<file path="config.mk">
export PLATFORM = ihp-sg13g2
export DESIGN_NAME = fsm
export DESIGN_NICKNAME = d
export VERILOG_FILES = /design/src/rtl/fsm_pkg.sv /design/src/rtl/fsm_counter.sv /design/src/rtl/fsm.sv
export SDC_FILE = /design/constraint.sdc
export NUM_CORES = 1
export LEC_CHECK = 0
export ABC_AREA = 1
export ABC_CLOCK_PERIOD_IN_PS = 2900
export BUFFER_PORTS_ARGS = -buffer_cell sg13g2_buf_2
export CELL_PAD_IN_SITES_DETAIL_PLACEMENT = 0
export CELL_PAD_IN_SITES_GLOBAL_PLACEMENT = 1
export CORE_MARGIN = 17
export CORE_UTILIZATION = 47
export DETAILED_ROUTE_END_ITERATION = 16
export HOLD_SLACK_MARGIN = 0.03
export PLACE_DENSITY = 0.87
export SYNTH_ARGS = -nofsm -noshare
export SYNTH_HDL_FRONTEND = slang
export SYNTH_SLANG_ARGS = --single-unit
</file>
<file path="constraint.sdc">
create_clock -name clk -period 2.9 [get_ports clk]
set_clock_uncertainty 0.2 [all_clocks]
set_input_delay 0.29 -clock clk [delete_from_list [all_inputs] [get_ports clk]]
set_output_delay 0.29 -clock clk [all_outputs]
set_load 0.02 [all_outputs]
</file>
<file path="src/rtl/fsm_pkg.sv">
// Shared encodings and constants for the irrigation controller FSM.
// Also holds the helpers the top level uses to decode and size its counters.
package fsm_pkg;

    typedef enum logic [1:0] {
        IDLE       = 2'b00,
        DISABLED   = 2'b01,
        WATER      = 2'b10,
        DEEP_WATER = 2'b11
    } state_t;

    localparam int unsigned  DUR_W        = 8;
    localparam int unsigned  LOCK_W       = 11;
    localparam logic [10:0]  LOCKOUT_MULT = 11'd16;
    localparam int unsigned  DEEP_SHIFT   = 1;

    function automatic logic is_watering(input state_t s);
        return (s == WATER) || (s == DEEP_WATER);
    endfunction

    function automatic logic [10:0] lockout_load(input logic [6:0] wt);
        return {4'b0000, wt} * LOCKOUT_MULT;
    endfunction

endpackage

</file>
<file path="src/rtl/fsm_counter.sv">
// Loadable saturating down-counter with zero flag.
// Load wins over decrement, and the count never wraps below zero.
module fsm_counter
    import fsm_pkg::*;
#(
    parameter int unsigned WIDTH = 8
) (
    input  logic             clk,
    input  logic             rst_n,
    input  logic             load,
    input  logic [WIDTH-1:0] load_val,
    input  logic             dec,
    output logic [WIDTH-1:0] count,
    output logic             zero
);

    logic [WIDTH-1:0] count_r;

    // Count register: load has priority, decrement stops at zero.
    always_ff @(posedge clk or negedge rst_n) begin
        if (!rst_n) begin
            count_r <= {WIDTH{1'b0}};
        end else if (load) begin
            count_r <= load_val;
        end else if (dec && (count_r != {WIDTH{1'b0}})) begin
            count_r <= count_r - WIDTH'(1);
        end else begin
            count_r <= count_r;
        end
    end

    assign count = count_r;
    assign zero  = (count_r == {WIDTH{1'b0}});

endmodule

</file>
<file path="src/rtl/fsm.sv">
// Soil-moisture irrigation controller: normal and deep watering, followed by a
// soak lockout that scales with the watering duration latched at entry.
module fsm
    import fsm_pkg::*;
(
    input  logic       clk,
    input  logic       rst_n,
    input  logic [6:0] m_sense,
    input  logic [6:0] m_thresh,
    input  logic [6:0] water_time_in,
    output logic       water_toggle,
    output logic [1:0] state
);

    state_t              state_r;
    state_t              next_state_s;
    logic                water_toggle_r;
    logic                water_next_s;
    logic [6:0]          wt_latched_r;
    logic                latch_s;

    logic                dur_load_s;
    logic [DUR_W-1:0]    dur_val_s;
    logic                dur_dec_s;
    logic [DUR_W-1:0]    dur_count_s;
    logic                dur_zero_s;

    logic                lock_load_s;
    logic                lock_dec_s;
    logic [LOCK_W-1:0]   lock_count_s;
    logic                lock_zero_s;

    fsm_counter #(.WIDTH(DUR_W)) u_duration (
        .clk      (clk),
        .rst_n    (rst_n),
        .load     (dur_load_s),
        .load_val (dur_val_s),
        .dec      (dur_dec_s),
        .count    (dur_count_s),
        .zero     (dur_zero_s)
    );

    fsm_counter #(.WIDTH(LOCK_W)) u_lockout (
        .clk      (clk),
        .rst_n    (rst_n),
        .load     (lock_load_s),
        .load_val (lockout_load(wt_latched_r)),
        .dec      (lock_dec_s),
        .count    (lock_count_s),
        .zero     (lock_zero_s)
    );

    // State, valve and latched-duration registers.
    always_ff @(posedge clk or negedge rst_n) begin
        if (!rst_n) begin
            state_r        <= IDLE;
            water_toggle_r <= 1'b0;
            wt_latched_r   <= 7'd0;
        end else begin
            state_r        <= next_state_s;
            water_toggle_r <= water_next_s;
            wt_latched_r   <= latch_s ? water_time_in : wt_latched_r;
        end
    end

    // Next-state and counter control; inputs are only sampled in IDLE/DISABLED.
    always_comb begin
        next_state_s = state_r;
        dur_load_s   = 1'b0;
        dur_val_s    = {DUR_W{1'b0}};
        dur_dec_s    = 1'b0;
        lock_load_s  = 1'b0;
        lock_dec_s   = 1'b0;
        latch_s      = 1'b0;
        case (state_r)
            IDLE: begin
                if (!lock_zero_s) begin
                    lock_dec_s = 1'b1;
                end else if (water_time_in == 7'd0) begin
                    next_state_s = DISABLED;
                end else if (m_sense < (m_thresh >> DEEP_SHIFT)) begin
                    next_state_s = DEEP_WATER;
                    dur_load_s   = 1'b1;
                    dur_val_s    = {water_time_in, 1'b0};
                    latch_s      = 1'b1;
                end else if (m_sense < m_thresh) begin
                    next_state_s = WATER;
                    dur_load_s   = 1'b1;
                    dur_val_s    = {1'b0, water_time_in};
                    latch_s      = 1'b1;
                end else begin
                    next_state_s = IDLE;
                end
            end
            DISABLED: begin
                if (water_time_in != 7'd0) begin
                    next_state_s = IDLE;
                end else begin
                    next_state_s = DISABLED;
                end
            end
            WATER, DEEP_WATER: begin
                dur_dec_s = 1'b1;
                // The cycle holding a count of one is the last watering cycle.
                if (dur_count_s <= 8'd1) begin
                    next_state_s = IDLE;
                    lock_load_s  = 1'b1;
                end else begin
                    next_state_s = state_r;
                end
            end
            default: begin
                next_state_s = IDLE;
            end
        endcase
    end

    // Valve decode of the upcoming state so the registered valve tracks state.
    always_comb begin
        water_next_s = is_watering(next_state_s);
    end

    assign state        = state_r;
    assign water_toggle = water_toggle_r;

endmodule

</file>
==> impl_results.md, run 1 <==
- Clk Latency, worst-skew pair: 0.20 ns
- Routed Antenna Nets: 0
- DR vias: about 1,600
- Area of the multi-input gates: 1580 um^2
- Ranking of synthesized cells by area: dfrbpq_1 43%, nand2_1 9.3%, nor2_1 8.8%
- Synth top area share: between 40% and 50%
- Reg area: 1372 um^2
- Crit path cell chain: nor2_2 > nand3_1 > nor3_2 > nand4_1 > nor3_2 > nand3_1 > buf_1 > nand2b_2 > inv_1 > a21oi_1
- Avg WL per Cell: 19.12 um
- Static Leak: between 150 and 200 nW
- IO buf count: 25
- CTS tree: built
- Yosys reg bits: 28
- Max cap viols: 0
- N_diodes: 0
- Starting Density: 49.35%
- Outcome: finished clean
- Crit path time final: 1.956 ns
- Vias in the first global route: 1,671
- Total Power: about 0.69 mW
- Core area: about 6500 um^2
- Synth Area per Inst: 12.86 um^2
- Bufs on Longest Clock Path: 2
- Worst Path Arrival: 1.83 ns
- Tap Count: 0
- Global Route Usage Sum: around 5.8%
- Pwr Density: 196.4 nW/um^2
- Post-route clock period utilization: 67.46%
- H-tree depth: 2
- Share of cells above drive strength 1: roughly 13%
- Clock root buffer: buf_4
- Largest net degree at the start of global routing: 9
- RSZ-0062 raised after global routing: false
- Final setup viols: 0
- Filler cells: 403
- Worst setup SP type: flip-flop
- First-pass GRT wire length: 9.115 mm
- Synth Net Count: about 270
- Worst vdd rail ir drop: 0.001414 V
- Fmax: 511.2 MHz
- Yosys synthesis warning count: 1
- Largest area contributor in the netlist: dfrbpq_1
- Total negative slack: 0 ns
- Sequential-to-total area share from yosys stat: between 40% and 50%
- Buffers & Inverters on Critical Path: 2
- Unique masters post-synth: 27
- Crit path max fanout: 8
- P&R area growth vs syn: 9.706%
- Critical Path RT: 2.77 ns
- Total clock sinks: 28
- Initial DRC Count: 64
- Hold Fails Final Rpt: 0
- I/O Pins: 26
- Relative slew slack: 86.48%
- Post_cts resized: 0
- Critical-path top delay cell: nand3_1
- Die span in y: 116.7 um
- TritonCTS buffer count: 5
- Crit path largest cell delay: 0.25 ns
- Mapped Cells: 250
- Mapped cell area: 3215 um^2
- Die ar.: about 14,000 um^2
- Grt ovf: 0
- WL final: 5.430 mm
- Chip width: 116.7 um
- Least-Margin Pin Slew: around 0.34 ns
- CP top delay family: simple AND/OR/NAND/NOR gates
- Max-slew violations: 0
- DRC Markers: 0
- DR vias/cell: 5.676
- Num rows: 21
- Type of destination of the critical path: flip-flop
- Clock Pin Slew Worst Setup and Hold Paths: 0.05 ns
- NumNets Final: 309
- Hold Buf Count CTS: 0
- Setup CP Type: flip-flop to flip-flop
- DP HPWL: 4.304 mm
- DRT Pass-1 Iters: 4
- Setup Buffers After CTS: 0
- Initial antenna violation count: 0
- Pins over their fanout limit: 0
- Gp weighted congestion: between 0.4 and 0.5
- HP Class: flip-flop to flip-flop
## worst register-to-register path, stage by stage, from the launching register on
cell      delay (ns)
dfrbpq_1        0.20
nor2_2          0.11
nand3_1         0.17
nor3_2          0.13
nand4_1         0.19
nor3_2          0.16
nand3_1         0.25
buf_1           0.17
nand2b_2        0.10
inv_1           0.06
a21oi_1         0.08
## synth_stat cells (all sizes together)
cell type and count:
a21o 3, a21oi 12, a22oi 9, and2 1, buf 6, dfrbpq 28
inv 37, mux2 3, nand2 42, nand2b 3, nand3 21, nand3b 2
nand4 4, nor2 40, nor2b 9, nor3 3, nor4 2, o21ai 23
or2 1, xnor2 1
## kinds of logic after synthesis
| logic type | count (synthesis) | synth area share (%) |
|---|---|---|
| AOI/OAI and AO/OA | 47 | 14.10 |
| xor gates and xnor gates | 1 | 0.4515 |
| buffers and inverters | 43 | 8.184 |
| DFF | 28 | 42.67 |
| muxes | 3 | 1.693 |
| and+or+nand+nor | 128 | 32.90 |
## where the power goes
part           switching, mW  internal [mW]
combinational         0.0230         0.0151
clock                 0.0787         0.0639
sequential                 0          0.512
## layer usage
metal	vias up	routed length [um]	track usage, %
Metal3	12	2397	9.041
Metal2	691	2978	14.78
Metal1	909	-	-
Metal4	0	54	0
Metal5	-	0	0
## layout by cell type, fill, tap and decap left out, types with 2 or more instances in the layout
cell and instances:
nand3b_1 2, a21o_1 3, nand2b_1 2, nand4_1 4, a21oi_1 12, nor3_2 2, buf_1 10, buf_2 25
o21ai_1 23, nor4_1 2, dfrbpq_1 28, buf_4 5, mux2_1 3, inv_1 36, nor2b_1 9, nor2_1 39
nand3_1 21, a22oi_1 9, nand2_1 41
## through the flow
stage | hold slack [ns] | util [%] | setup slack, ns | cells | instance area, um^2
after floorplan | 0.06685 | - | 1.389 | 250 | 3215
after global placement | 0.08112 | 53.02 | 1.041 | 279 | 3455
after detailed placement | 0.08845 | 53.02 | 0.9522 | 279 | 3455
after CTS | 0.1007 | 54.14 | 0.9393 | 284 | 3527
after global routing | 0.1000 | 54.14 | 0.7406 | 284 | 3527
final | 0.09744 | 54.14 | 0.9438 | 284 | 3527
## path summary, 6_finish.rpt
check                              startpoint                  end  slack (ns)  cells after the start
max reg2reg                u_lockout.count[1]  u_duration.count[7]        0.94                     10
max in group asynchronous               rst_n   u_lockout.count[3]        1.84                      3
min reg2reg                   wt_latched_r[3]      wt_latched_r[3]         0.1                      2
min                           wt_latched_r[3]      wt_latched_r[3]         0.1                      2
max                        u_lockout.count[1]  u_duration.count[7]        0.94                     10
min in group asynchronous               rst_n  u_duration.count[4]        0.15                      1
## state kept, by name (all words and copies together), names as in the netlist
name and flops:
state 2, wt_latched_r 7, u_lockout.count 11, u_duration.count 8
## area by class of cell
type,instances,share of cell area (%)
Clock buffer,5,2.058
Inverter,37,5.761
Multi-Input combinational cell,179,44.80
Sequential cell,28,38.89
Timing Repair Buffer,35,8.488
(Power assumes the default switching activity.)
==> run 2, diff against run 1 <==
--- a/config.mk
+++ b/config.mk
@@ -6,15 +6,15 @@
 export NUM_CORES = 1
 export LEC_CHECK = 0
 export ABC_AREA = 1
-export ABC_CLOCK_PERIOD_IN_PS = 2900
+export ABC_CLOCK_PERIOD_IN_PS = 1730
 export BUFFER_PORTS_ARGS = -buffer_cell sg13g2_buf_2
 export CELL_PAD_IN_SITES_DETAIL_PLACEMENT = 0
 export CELL_PAD_IN_SITES_GLOBAL_PLACEMENT = 1
 export CORE_MARGIN = 17
-export CORE_UTILIZATION = 47
+export CORE_UTILIZATION = 40
 export DETAILED_ROUTE_END_ITERATION = 16
 export HOLD_SLACK_MARGIN = 0.03
-export PLACE_DENSITY = 0.87
+export PLACE_DENSITY = 0.79
 export SYNTH_ARGS = -nofsm -noshare
 export SYNTH_HDL_FRONTEND = slang
 export SYNTH_SLANG_ARGS = --single-unit
==> constraint.sdc (replaced) <==
create_clock -name clk -period 1.73 [get_ports clk]
set_clock_uncertainty 0.2 [all_clocks]
set_input_delay 0.173 -clock clk [delete_from_list [all_inputs] [get_ports clk]]
set_output_delay 0.173 -clock clk [all_outputs]
set_load 0.02 [all_outputs]
==> run 2 against run 1 <==
Compared with the run above: count of clock-buffer cells in the layout unchanged; power increased by 69%; maximum frequency increased by 22%; final area increased by 10%; global-route usage decreased by 0.53 points; sequential power increased by 68%; sequential share of layout area decreased by 3.5 points; final cell count increased by 8.8%; critical path type unchanged; via count increased by 5.0%; highest routed layer unchanged; wire length increased by 4.6%.
==> impl_results.md, run 2 (synthesis results as in run 1) <==
- Outcome: finished clean (unchanged)
- Number of flip-flops in the largest register: 11 (unchanged)
- Post-route clock period utilization: 92.87% (was 67.46%)
- CTS tree: built (unchanged)
- Critical Path RT: 1.60 ns (was 2.77 ns)
- RSZ-0062 raised after global routing: true (was false)
- DRT Pass-1 Iters: 4 (unchanged)
- Final Cell Area: 3888 um^2 (was 3527 um^2)
- Total clock sinks: 28 (unchanged)
- Metal4 wire len: 12 um (was 54 um)
- Max cap viols: 0 (unchanged)
- Gp weighted congestion: 0.5066 (was 0.4860)
- Type of destination of the critical path: flip-flop (unchanged)
- Commonest non-fill, non-tap cells in the layout: 37 x nand2_1, 35 x inv_1, 35 x nor2_1 (was 41 x nand2_1, 39 x nor2_1, 36 x inv_1)
- First-pass GRT wire length: 9.396 mm (was 9.115 mm)
- Bufs on Longest Clock Path: 2 (unchanged)
- DRT Metal2 WL: 3.067 mm (was 2.978 mm)
- Metal3 wire len: 2.600 mm (was 2.397 mm)
- Filler cells: 477 (was 403)
- Crit path time final: 1.607 ns (was 1.956 ns)
- Hold depth: 2 (unchanged)
- Max-slew violations: 0 (unchanged)
- Avg WL per Cell: 18.38 um (was 19.12 um)
- Worst r2r path cells: 10 (unchanged)
- H-tree depth: 2 (unchanged)
- I/O Pins: 26 (unchanged)
- Final setup viols: 0 (unchanged)
- Core area: 7762 um^2 (was 6516 um^2)
- Static Leak: 258.9 nW (was 196.4 nW)
- NumNets Final: 334 (was 309)
- HP Class: flip-flop to flip-flop (unchanged)
- Commonest non-fill, non-tap cell in the layout: nand2_1 (unchanged)
- Fin util: 50.09% (was 54.14%)
- Final WS setup: 0.1234 ns (was 0.9438 ns)
- Die span in y: 123.7 um (was 116.7 um)
- Least-Margin Pin Slew: 0.2899 ns (was 0.3391 ns)
- Relative slew slack: 88.44% (was 86.48%)
- Crit path max fanout: 6 (was 8)
- Tap Count: 0 (unchanged)
- Reg area: 1375 um^2 (was 1372 um^2)
- DR vias: 1,693 (was 1,612)
- IO buf count: 25 (unchanged)
- Vias in the first global route: 1,720 (was 1,671)
- Largest net degree at the start of global routing: 9 (unchanged)
- Grt ovf: 0 (unchanged)
- Chip width: 123.7 um (was 116.7 um)
- Worst Path Arrival: 1.48 ns (was 1.83 ns)
- Area of the multi-input gates: 1609 um^2 (was 1580 um^2)
- Routed Antenna Nets: 0 (unchanged)
- DRC Markers: 0 (unchanged)
- Global Route Usage Sum: 5.240% (was 5.767%)
- Pwr Density: 300.9 nW/um^2 (was 196.4 nW/um^2)
- DP HPWL: 4.493 mm (was 4.304 mm)
- Starting Density: 41.42% (was 49.35%)
- Hold Fails Final Rpt: 0 (unchanged)
- Die ar.: 15,290 um^2 (was 13,620 um^2)
- Total negative slack: 0 ns (unchanged)
- Clk Latency, worst-skew pair: 0.19 ns (was 0.20 ns)
- N_diodes: 0 (unchanged)
- Num rows: 23 (was 21)
- Pins over their fanout limit: 0 (unchanged)
- Share of cells above drive strength 1: 18.12% (was 12.68%)
- Worst vdd rail ir drop: 0.001263 V (was 0.001414 V)
- WL final: 5.680 mm (was 5.430 mm)
- Clock root buffer: buf_4 (unchanged)
- Initial antenna violation count: 0 (unchanged)
- Pre-CTS setup slack: 0.1100 ns (was 0.9522 ns)
- Worst setup SP type: flip-flop (unchanged)
- Setup CP Type: flip-flop to flip-flop (unchanged)
- Fmax: 622.4 MHz (was 511.2 MHz)
- TritonCTS buffer count: 5 (unchanged)
- Initial DRC Count: 54 (was 64)
- Uppermost layer routed: Metal4 (unchanged)
- P&R area growth vs syn: 20.94% (was 9.706%)
- DR vias/cell: 5.479 (was 5.676)
- Post-DP Area: 3554 um^2 (was 3455 um^2)
- Clock Pin Slew Worst Setup and Hold Paths: 0.05 ns (about the same)
-- run 2: cell types whose count changed in the layout (fill, tap and decap cells not counted), sizes merged --
| cell | previous run | this run |
|---|---|---|
| buf | 40 | 57 |
| dlygate4sd3 | 0 | 8 |
-- run 2: timing repair --
item / in CTS / in global routing
hold endpoints to repair: 8 / 0
setup buffers: 0 / 9
resized for setup: 0 / 17
endpoints found under the setup margin: 0 / 25
hold buffers: 8 / 0
-- run 2: path summary, 6_finish.rpt --
check | start | to | slack, ns
worst max-delay path | u_lockout.count[1] | u_duration.count[5] | 0.12
worst min-delay path | wt_latched_r[6] | wt_latched_r[6] | 0.1
worst max register to register | u_lockout.count[1] | u_duration.count[5] | 0.12
worst min register to register | wt_latched_r[6] | wt_latched_r[6] | 0.1
max in group asynchronous | rst_n | wt_latched_r[6] | 0.64
min in group asynchronous | rst_n | wt_latched_r[1] | 0.39
-- run 2: routing by layer --
metal   global-route usage (%)  vias up
Metal4                       0        0
Metal3                   8.807        5
Metal5                       0        -
Metal2                   12.62      729
Metal1                       -      959
-- run 2: power by group --
group / switching (mW) / total, mW / internal, mW
sequential: 0 / 0.858 / 0.858
combinational: 0.0417 / 0.0768 / 0.0351
clock: 0.128 / 0.235 / 0.107
-- run 2: worst max-delay path: stages, from the launching register on --
cell	delay (ns)
dfrbpq_2	0.19
nor2_2	0.07
nand3_1	0.12
nor3_2	0.14
nand4_1	0.18
nor3_2	0.11
buf_4	0.13
nand2_2	0.09
o21ai_1	0.13
nor2_1	0.05
nor2_1	0.06
-- run 2: final cells by class --
type	count	area share (%)
multi-input combinational	179	41.39
clock buffer	5	1.867
timing repair buffer	60	16.10
sequential	28	35.37
inverter	37	5.273
-- run 2: stage by stage --
stage	power, mW	cells	hold slack (ns)
global route	1.211	309	0.1193
detailed placement	0.9352	287	0.08972
floorplan	0.8956	250	0.06685
CTS	1.179	300	0.1036
finish	1.170	309	0.09590
global placement	0.9347	287	0.08360
==> run 3, diff against run 2 <==
--- a/config.mk
+++ b/config.mk
@@ -14,7 +14,8 @@
 export CORE_UTILIZATION = 40
 export DETAILED_ROUTE_END_ITERATION = 16
 export HOLD_SLACK_MARGIN = 0.03
-export PLACE_DENSITY = 0.79
+export PLACE_DENSITY_LB_ADDON = 0.1
+export RECOVER_POWER = 50
 export SYNTH_ARGS = -nofsm -noshare
 export SYNTH_HDL_FRONTEND = slang
 export SYNTH_SLANG_ARGS = --single-unit
==> run 3 against run 2 <==
Compared with the run above: via count rose by 1.3%; maximum frequency fell by 3.9%; global-route usage rose by 0.36 points; hold slack got worse by 0.0032 ns; sequential cell count did not move; worst setup slack got worse by 0.066 ns; utilization fell by 1.0 points; critical path depth did not move; non-clock buffer count fell by 3; die area did not move.
==> impl_results.md, run 3 (synthesis results as in run 1) <==
- Gp weighted congestion: 0.4912 (was 0.5066)
- DP HPWL: 4.745 mm (was 4.493 mm)
- CP top delay family: simple AND/OR/NAND/NOR gates (unchanged)
- Core area: 7762 um^2 (unchanged)
- Max cap viols: 0 (unchanged)
- Worst Path Arrival: 1.55 ns (was 1.48 ns)
- DR vias: 1,715 (was 1,693)
- Clock root buffer: buf_4 (unchanged)
- Hold Fails Final Rpt: 0 (unchanged)
- Initial DRC Count: 59 (was 54)
- Max-slew violations: 0 (unchanged)
- H-tree depth: 2 (unchanged)
- Clock Pin Slew Worst Setup and Hold Paths: 0.05 ns (about the same)
- Initial antenna violation count: 0 (unchanged)
- Setup CP Type: flip-flop to flip-flop (unchanged)
- Commonest non-fill, non-tap cells in the layout: 40 x nand2_1, 36 x nor2_1, 35 x inv_1 (was 37 x nand2_1, 35 x inv_1, 35 x nor2_1)
- NumNets Final: 331 (was 334)
- Type of destination of the critical path: flip-flop (unchanged)
- Metal4 wire len: 56 um (was 12 um)
- Commonest non-fill, non-tap cell in the layout: nand2_1 (unchanged)
- Tap Count: 0 (unchanged)
- HP Class: flip-flop to flip-flop (unchanged)
- Crit path max fanout: 6 (unchanged)
- Worst setup SP type: flip-flop (unchanged)
- Crit path cell chain: nor2_2 > nand3_1 > nor3_2 > nand4_1 > nor3_2 > buf_2 > nand2_2 > o21ai_1 > nor2_1 > nor2_1 (was nor2_2 > nand3_1 > nor3_2 > nand4_1 > nor3_2 > buf_4 > nand2_2 > o21ai_1 > nor2_1 > nor2_1)
- DRT Pass-1 Iters: 4 (unchanged)
- Final setup viols: 0 (unchanged)
- First-pass GRT wire length: 9.943 mm (was 9.396 mm)
- P&R area growth vs syn: 18.45% (was 20.94%)
- Final WS setup: 0.05783 ns (was 0.1234 ns)
- Bufs on Longest Clock Path: 2 (unchanged)
- N_diodes: 0 (unchanged)
- TritonCTS buffer count: 5 (unchanged)
- Clk Latency, worst-skew pair: 0.20 ns (was 0.19 ns)
- Vias in the first global route: 1,781 (was 1,720)
- Crit path time final: 1.672 ns (was 1.607 ns)
- Critical-path top delay cell: nand4_1 (was dfrbpq_2)
- Die ar.: 15,290 um^2 (unchanged)
- Critical Path RT: 1.61 ns (was 1.60 ns)
- Relative slew slack: 90.21% (was 88.44%)
- Crit path largest cell delay: 0.20 ns (was 0.19 ns)
- Num rows: 23 (unchanged)
- Metal3 wire len: 2.591 mm (was 2.600 mm)
- Largest net degree at the start of global routing: 9 (unchanged)
- Pwr Density: 309.3 nW/um^2 (was 300.9 nW/um^2)
- Share of cells above drive strength 1: 14.71% (was 18.12%)
- WL final: 5.973 mm (was 5.680 mm)
- Post-route clock period utilization: 96.66% (was 92.87%)
- I/O Pins: 26 (unchanged)
- Pre-CTS setup slack: 0.1014 ns (was 0.1100 ns)
- Chip width: 123.7 um (unchanged)
- DRT Metal2 WL: 3.325 mm (was 3.067 mm)
- Starting Density: 41.42% (unchanged)
- Worst vdd rail ir drop: 0.003035 V (was 0.001263 V)
- Grt ovf: 0 (unchanged)
- Global Route Usage Sum: 5.605% (was 5.240%)
- IO buf count: 25 (unchanged)
- RSZ-0062 raised after global routing: true (unchanged)
- Filler cells: 482 (was 477)
- Buffers & Inverters on Critical Path: 1 (unchanged)
- Avg WL per Cell: 19.52 um (was 18.38 um)
- CTS tree: built (unchanged)
- Pins over their fanout limit: 0 (unchanged)
- Static Leak: 264.2 nW (was 258.9 nW)
- Number of flip-flops in the largest register: 11 (unchanged)
- Fmax: 598.0 MHz (was 622.4 MHz)
- DR vias/cell: 5.605 (was 5.479)
- Hold slack: 0.09267 ns (was 0.09590 ns)
- Routed Antenna Nets: 0 (unchanged)
- Outcome: finished clean (unchanged)
- Die span in y: 123.7 um (unchanged)
- DRC Markers: 0 (unchanged)
- Total clock sinks: 28 (unchanged)
- Least-Margin Pin Slew: 0.2454 ns (was 0.2899 ns)
run 3: layout make-up:
class	instances	area (um^2)	share of cell area, %
Sequential cell	28	1375	36.11
Multi-Input combinational cell	179	1595	41.88
Inverter	37	205.0	5.384
Clock buffer	5	72.58	1.906
Timing Repair Buffer	57	560.7	14.72
run 3: power breakdown:
part,switching (mW),internal [mW]
logic,0.0414,0.0351
registers,0,0.858
clock network,0.136,0.107
total,0.178,1.00
run 3: per-stage QoR:
step | cells | power [mW] | utilization [%] | TNS, ns | area (um^2)
finish | 306 | 1.178 | 49.07 | 0 | 3808
global placement | 289 | 0.9366 | 45.61 | 0 | 3540
detailed placement | 289 | 0.9355 | 45.61 | 0 | 3540
floorplan | 250 | 0.8956 | - | 0 | 3215
global route | 306 | 1.212 | 49.07 | -0.3907 | 3808
CTS | 302 | 1.181 | 48.22 | 0 | 3743
run 3: path summary, 6_finish.rpt:
path | from | end | slack [ns] | cells past startpoint
max in group asynchronous | rst_n | u_lockout.count[0] | 0.61 | 3
setup / recovery | u_lockout.count[1] | u_duration.count[4] | 0.06 | 10
setup reg to reg | u_lockout.count[1] | u_duration.count[4] | 0.06 | 10
hold reg to reg | wt_latched_r[2] | wt_latched_r[2] | 0.09 | 2
min in group asynchronous | rst_n | u_duration.count[7] | 0.41 | 2
hold / removal | wt_latched_r[2] | wt_latched_r[2] | 0.09 | 2
run 3: timing repair:
| action | in CTS | in global routing |
|---|---|---|
| setup buffers | 0 | 4 |
| gates resized for setup | 0 | 11 |
| hold buffers | 8 | 0 |
| endpoints found under the hold margin | 9 | 0 |
| endpoints found under the setup margin | 0 | 17 |
run 3: per-layer routing:
layer | global-route usage (%) | part of all wire (%)
Metal2 | 14.05 | 56
Metal3 | 9.014 | 43
Metal4 | 0 | 0.94
Metal5 | 0 | 0
run 3: tightest hold or removal path, stage by stage (launching register included):
cell and delay, ns:
dfrbpq_1 0.19, inv_1 0.03, a21oi_1 0.05
